File: src/rtl/loop3_out_drain_if.sv
// Handshake bundle between the loop3 accumulator, the drain block and the
// downstream byte-beat consumer.
interface loop3_out_drain_if #(
  parameter int NUM_LANES  = 64,
  parameter int BEAT_LANES = 16
);
  logic [NUM_LANES*16-1:0] loop3_regdata;
  logic                    loop3_regdata_v;
  logic                    halt_out;
  logic [BEAT_LANES*8-1:0] out_data;
  logic                    out_v;
  logic                    out_ready;
  logic                    out_last;
  logic                    overflow_err;

  // drain block side
  modport slave (
    input  loop3_regdata, loop3_regdata_v, out_ready,
    output halt_out, out_data, out_v, out_last, overflow_err
  );

  // upstream/downstream side
  modport master (
    output loop3_regdata, loop3_regdata_v, out_ready,
    input  halt_out, out_data, out_v, out_last, overflow_err
  );
endinterface

File: src/rtl/loop3_out_drain.sv
// loop3 output drain: requantises 64 signed 16b accumulator lanes to int8
// (optional ReLU, round-half-up shift, saturate) and streams them out as
// four 16-byte beats with ready/valid handshake and upstream halt.

// Per-lane requantiser: ReLU -> round -> arithmetic shift -> saturate.
module loop3_lane #(
  parameter int SHIFT   = 8,
  parameter int RELU_EN = 1
) (
  input  logic [15:0] acc,
  output logic [7:0]  q
);
  // (1<<SHIFT)>>1 is 2^(SHIFT-1) for SHIFT>0 and 0 for SHIFT=0.
  localparam logic signed [16:0] RND = 17'((1 << SHIFT) >> 1);

  logic signed [16:0] v;
  logic signed [16:0] r;

  // Lane arithmetic in 17b so the rounding add cannot wrap.
  always_comb begin
    v = {acc[15], acc};
    if (RELU_EN != 0 && acc[15]) v = '0;
    r = (v + RND) >>> SHIFT;
    if (r > 17'sd127)        q = 8'h7f;
    else if (r < -17'sd128)  q = 8'h80;
    else                     q = r[7:0];
  end
endmodule

module loop3_out_drain #(
  parameter int SHIFT      = 8,
  parameter int RELU_EN    = 1,
  parameter int NUM_LANES  = 64,
  parameter int BEAT_LANES = 16
) (
  input logic             clk,
  input logic             rst,
  loop3_out_drain_if.slave io
);
  localparam int         BEATS     = NUM_LANES / BEAT_LANES;
  localparam logic [1:0] LAST_BEAT = 2'(BEATS - 1);

  typedef enum logic {IDLE, SEND} state_t;

  state_t     state_q, state_d;
  logic [1:0] beat_q, beat_d;
  logic       ovf_q;
  logic [BEATS-1:0][BEAT_LANES-1:0][7:0] buf_q;
  logic [NUM_LANES-1:0][7:0]             proc;

  logic xfer, last_xfer, accept, drop;

  // One requantiser per accumulator lane.
  for (genvar g = 0; g < NUM_LANES; g++) begin : g_lane
    loop3_lane #(.SHIFT(SHIFT), .RELU_EN(RELU_EN)) u_lane (
      .acc (io.loop3_regdata[16*g +: 16]),
      .q   (proc[g])
    );
  end

  // Handshake decode: a new vector may only enter when idle or when the
  // final beat leaves this very cycle (gives gap-free back-to-back vectors).
  always_comb begin
    xfer      = (state_q == SEND) && io.out_ready;
    last_xfer = xfer && (beat_q == LAST_BEAT);
    accept    = io.loop3_regdata_v && ((state_q == IDLE) || last_xfer);
    drop      = io.loop3_regdata_v && !accept;
  end

  // Next-state / beat counter.
  always_comb begin
    state_d = state_q;
    beat_d  = beat_q;
    if (accept) begin
      state_d = SEND;
      beat_d  = '0;
    end else if (xfer) begin
      beat_d = beat_q + 2'd1;
      if (beat_q == LAST_BEAT) state_d = IDLE;
    end
  end

  // State register; reset aborts any in-flight vector.
  always_ff @(posedge clk) begin
    if (!rst) begin
      state_q <= IDLE;
      beat_q  <= '0;
    end else begin
      state_q <= state_d;
      beat_q  <= beat_d;
    end
  end

  // Vector buffer and sticky drop flag.
  always_ff @(posedge clk) begin
    if (!rst) begin
      buf_q <= '0;
      ovf_q <= 1'b0;
    end else begin
      if (accept) buf_q <= proc;
      if (drop)   ovf_q <= 1'b1;
    end
  end

  // Outputs; halt releases only when the last beat is being taken.
  assign io.out_v        = (state_q == SEND);
  assign io.out_last     = (state_q == SEND) && (beat_q == LAST_BEAT);
  assign io.halt_out     = (state_q == SEND) && !(beat_q == LAST_BEAT && io.out_ready);
  assign io.out_data     = buf_q[beat_q];
  assign io.overflow_err = ovf_q;
endmodule

File: src/flat_wrapper.sv
// flat-port wrapper written by rule: the top's interface ports become plain ports
module loop3_out_drain_flat 
#(
  parameter int SHIFT      = 8,
  parameter int RELU_EN    = 1,
  parameter int NUM_LANES  = 64,
  parameter int BEAT_LANES = 16
)
  (clk, rst, io_loop3_regdata, io_loop3_regdata_v, io_out_ready, io_halt_out, io_out_data, io_out_v, io_out_last, io_overflow_err);
  loop3_out_drain_if #(.NUM_LANES(NUM_LANES), .BEAT_LANES(BEAT_LANES)) io_i ();
  input logic clk;
  input logic rst;
  input wire logic [$bits(io_i.loop3_regdata)-1:0] io_loop3_regdata;
  input wire logic [$bits(io_i.loop3_regdata_v)-1:0] io_loop3_regdata_v;
  input wire logic [$bits(io_i.out_ready)-1:0] io_out_ready;
  output wire logic [$bits(io_i.halt_out)-1:0] io_halt_out;
  output wire logic [$bits(io_i.out_data)-1:0] io_out_data;
  output wire logic [$bits(io_i.out_v)-1:0] io_out_v;
  output wire logic [$bits(io_i.out_last)-1:0] io_out_last;
  output wire logic [$bits(io_i.overflow_err)-1:0] io_overflow_err;
  assign io_i.loop3_regdata = io_loop3_regdata;
  assign io_i.loop3_regdata_v = io_loop3_regdata_v;
  assign io_i.out_ready = io_out_ready;
  assign io_halt_out = io_i.halt_out;
  assign io_out_data = io_i.out_data;
  assign io_out_v = io_i.out_v;
  assign io_out_last = io_i.out_last;
  assign io_overflow_err = io_i.overflow_err;
  loop3_out_drain #(.SHIFT(SHIFT), .RELU_EN(RELU_EN), .NUM_LANES(NUM_LANES), .BEAT_LANES(BEAT_LANES)) u_core (.clk(clk), .rst(rst), .io(io_i));
endmodule
File: config.mk
export PLATFORM = ihp-sg13g2
export DESIGN_NAME = loop3_out_drain_flat
export DESIGN_NICKNAME = d
export VERILOG_FILES = /design/src/rtl/loop3_out_drain_if.sv /design/src/rtl/loop3_out_drain.sv /design/src/flat_wrapper.sv
export SDC_FILE = /design/constraint.sdc
export NUM_CORES = 2
export LEC_CHECK = 0
export BUFFER_PORTS_ARGS = -buffer_cell sg13g2_buf_1
export CAP_MARGIN = 20
export CORE_AREA = 20 20 377 380
export DETAILED_ROUTE_END_ITERATION = 7
export DIE_AREA = 0 0 397 400
export PLACE_DENSITY = 0.78
export SETUP_SLACK_MARGIN = 0.5
export SYNTH_ARGS = -nofsm -noshare
export SYNTH_HDL_FRONTEND = slang
export SYNTH_SLANG_ARGS = --single-unit
File: constraint.sdc
create_clock -name clk -period 1.04 [get_ports clk]
set_input_delay 0.052 -clock clk [delete_from_list [all_inputs] [get_ports clk]]
set_output_delay 0.052 -clock clk [all_outputs]
set_load 0.02 [all_outputs]
==> flow_metrics.py <==
metrics = {
    "setup_path": {
        "path_common_cell": "buf_16",
        "reg2regPathDepth": 12,
        "max_stage_delay_ps": 220,
        "endpoint": "u_core.buf_q[398]$_SDFFE_PN0P_",
        "cp.required_ps": 1250,
        "path_class": "register to register",
        "ff2ff_setup_slack_ps": -410,
        "startpoint_type": "register",
        "critical-path-slowest-cell": "dfrbpq_2",
        "cp-end-kind": "register",
        "cp.arrival_ps": 1660,
        "worstPathCellList": "buf_1, buf_2, nand3_1, buf_2, a21oi_2, buf_8, buf_16, buf_16, buf_16, buf_16, nand3b_1, nand2_1",
        "startpoint": "u_core.beat_q[0]$_SDFFE_PP0P_",
        "r2r_start": "u_core.beat_q[0]$_SDFFE_PP0P_",
        "cp_max_fo": 5,
        "r2r_end": "u_core.buf_q[398]$_SDFFE_PN0P_",
    },
    "grt": {
        "grt_usage": 0.136,
        "grt_pass1_vias": 32600,
        "grt_first_pass_wirelength_um": 250000,
        "antenna_found_initial": 2,
        "overflow": 0,
        "grt_start_max_net_pins": 17,
    },
    "synth": {
        "syn_inst": 3566,
        "yosys.area.top_type": "dfrbpq_1",
        "synthMostInstantiatedCell": "dfrbpq_1",
        "syn-cell-area_um2": 57100,
        "synth.avg_cell_area_um2": 16.0,
        "ys_types": 28,
        "synth-seq-cells": 452,
        "synthTopCellsByArea": "dfrbpq_1 (39%), mux4_1 (7.5%), o21ai_1 (7.1%)",
        "synth_flop_cell": "dfrbpq_1",
        "netlist_top_cells_count": "dfrbpq_1 (452), o21ai_1 (449), a21oi_1 (387)",
        "synth_top_area_frac": 0.387,
        "ys_seq_area_frac": 0.387,
        "yosys_warnings": 1,
    },
    "sta": {
        "finClkSkew_ps": 10.7,
        "max_slew_margin": 0.862,
        "whs_ps": 24.3,
        "drv_fanout": 1,
        "tightest_slew_ps": 346,
        "fin_setup_tns_ps": -152180,
        "rsz0062_at_grt": "true",
        "slew_violations": 0,
        "fin_crit_sh": 1.40,
        "hold_viol_final": 0,
        "period_needed_ps": 1450,
        "setup_viol": 566,
        "clock.fmax_mhz": 689,
        "finalWorstSetupSlack_ps": -412,
    },
    "floorplan": {
        "start_util": 0.451,
        "io_pins": 1160,
        "die_area_um2": 159000,
        "placementRows": 94,
        "core-area_um2": 127000,
        "die_h_um": 400,
        "die_w_um": 397,
        "nWellTaps": 0,
    },
    "clock_network": {
        "cts_root_buffer": "buf_16",
        "path_clk_slew_ps": 30,
        "clock_latency_ps": 340,
        "cts_made_buffers": 74,
        "h-tree-depth": 4,
        "clockBufferDepth": 3,
        "cts_tree": "done",
        "cts_sinks": 452,
    },
    "pwr": {
        "ir_drop_mv": 31.2,
        "switching_share": 0.210,
        "power_leakage_uw": 3.51,
        "power.net_switching_uw": 11100,
        "internal_power_uw": 41700,
        "comb_power_share": 0.192,
        "p_per_area_nw_per_um2": 600,
        "p_seq_frac": 0.482,
        "clkPwrFrac": 0.326,
    },
    "placed_design": {
        "preCtsSetupSlack_ps": -368,
        "dp_hpwl_um": 125000,
        "port_buffers": 695,
        "gp_congestion": 0.656,
    },
    "route": {
        "detail_route.wl_per_cell_um": 38.4,
        "wl_um": 209000,
        "drt_iter0_drc": 4350,
        "ant_nets": 0,
        "dr.pass1.iters": 5,
        "dr_total_vias": 38100,
        "viasPerCell": 6.98,
        "drc": 0,
    },
    "finish": {
        "areaGrowthSynthToFinish_pct": 53.9,
        "drive_gt1_frac": 0.139,
        "fin_nets": 6475,
    },
    "status": {
        "status": "finished with violations",
        "violations": "max-fanout violations, negative setup slack",
    },
    "job": {
        "maxCapViolations": 0,
    },
    "min_path": {
        "hp-class": "input pin to register",
    },
}
## power by group through the flow
stage | registers [µW] | clock network (µW) | logic [µW]
6_report | 25400 | 17200 | 10100
5_1_grt | 25500 | 17800 | 10600
4_1_cts | 25400 | 17000 | 8040
3_5_place_dp | 25500 | 0 | 5980
3_3_place_gp | 25500 | 0 | 5860
2_1_floorplan | 25300 | 0 | 4210
## cell type report
class,count,area (µm²)
inverter,129,702
fill,4743,38800
multi-input combinational,2501,30200
clock inverter,1,10.9
clock buffer,81,3670
antenna,1,5.44
timing repair buffer,1821,27800
sequential,452,22100
tie,468,3400
## state kept, by name (all words and copies together), names as in the netlist
signal,cells
u_core.io.overflow_err,1
u_core.buf_q,448
u_core.beat_q,2
u_core.io.out_v,1
## kinds of logic after synthesis
| kind of cell | Yosys count | synth area share |
|---|---|---|
| other | 2 | 0.000254 |
| buffers and inverters | 611 | 0.0958 |
| AO/OA/AOI/OAI | 966 | 0.162 |
| flip-flops | 452 | 0.387 |
| AND/OR/NAND/NOR | 1165 | 0.215 |
| XOR/XNOR | 258 | 0.0655 |
| multiplexers | 112 | 0.0747 |
## how the worst min path moves through the flow
stage / slack [ps] / cells past startpoint / end / from
final: 20 / 3 / u_core.buf_q[286]$_SDFFE_PN0P_ / io_loop3_regdata[575]
after global routing: -20 / 4 / u_core.buf_q[61]$_SDFFE_PN0P_ / io_loop3_regdata[125]
after CTS: -60 / 4 / u_core.buf_q[269]$_SDFFE_PN0P_ / io_loop3_regdata[541]
after detailed placement: 280 / 2 / u_core.buf_q[318]$_SDFFE_PN0P_ / u_core.buf_q[318]$_SDFFE_PN0P_
after global placement: 280 / 2 / u_core.buf_q[62]$_SDFFE_PN0P_ / u_core.buf_q[62]$_SDFFE_PN0P_
after floorplan: 230 / 3 / u_core.buf_q[1]$_SDFFE_PN0P_ / io_loop3_regdata[9]
## what timing repair did
| action | 4_1_cts | 5_1_grt |
|---|---|---|
| pin swaps | 130 | 115 |
| hold endpoints to repair | 354 | 320 |
| resized for setup | 497 | 245 |
| setup buffers | 59 | 71 |
| endpoints found under the setup margin | 568 | 568 |
| hold buffers | 372 | 259 |
## cell usage in the layout, fill, tap and decap left out, types with 142 or more instances in the layout
cell type,synthesis,routed
buf_16,6,242
xnor2_1,194,194
dlygate4sd3_1,0,631
buf_1,259,774
tiehi,1,452
dfrbpq_1,452,449
a21oi_1,387,267
o21ai_1,449,449
nand2b_1,256,256
buf_8,32,142
nand3_1,194,194
## per-layer routing
| metal | vias to the layer above | routed length (µm) | global-route usage |
|---|---|---|---|
| Metal5 | - | 432 | 0 |
| Metal4 | 79 | 28100 | 0.0128 |
| Metal3 | 3495 | 82900 | 0.213 |
| Metal2 | 18200 | 98000 | 0.330 |
| Metal1 | 16300 | - | - |
## per-stage QoR
| stage | power [µW] | std cells | util | area (µm²) |
|---|---|---|---|---|
| after global routing | 53900 | 5453 | 0.694 | 87900 |
| after floorplan | 29500 | 4032 | - | 61300 |
| after detailed placement | 31500 | 4610 | 0.516 | 65400 |
| final | 52800 | 5454 | 0.694 | 87900 |
| after CTS | 50400 | 5123 | 0.634 | 80400 |
| after global placement | 31400 | 4604 | 0.516 | 65300 |
## worst max-delay path, delay by kind of cell (launching register included)
| family | cells | cell delay [ps] |
|---|---|---|
| buffers and inverters | 8 | 690 |
| AOI/OAI and AO/OA | 1 | 90 |
| DFF | 1 | 220 |
| and+or+nand+nor | 3 | 320 |
No activity file was read; power rests on OpenSTA's default activity.
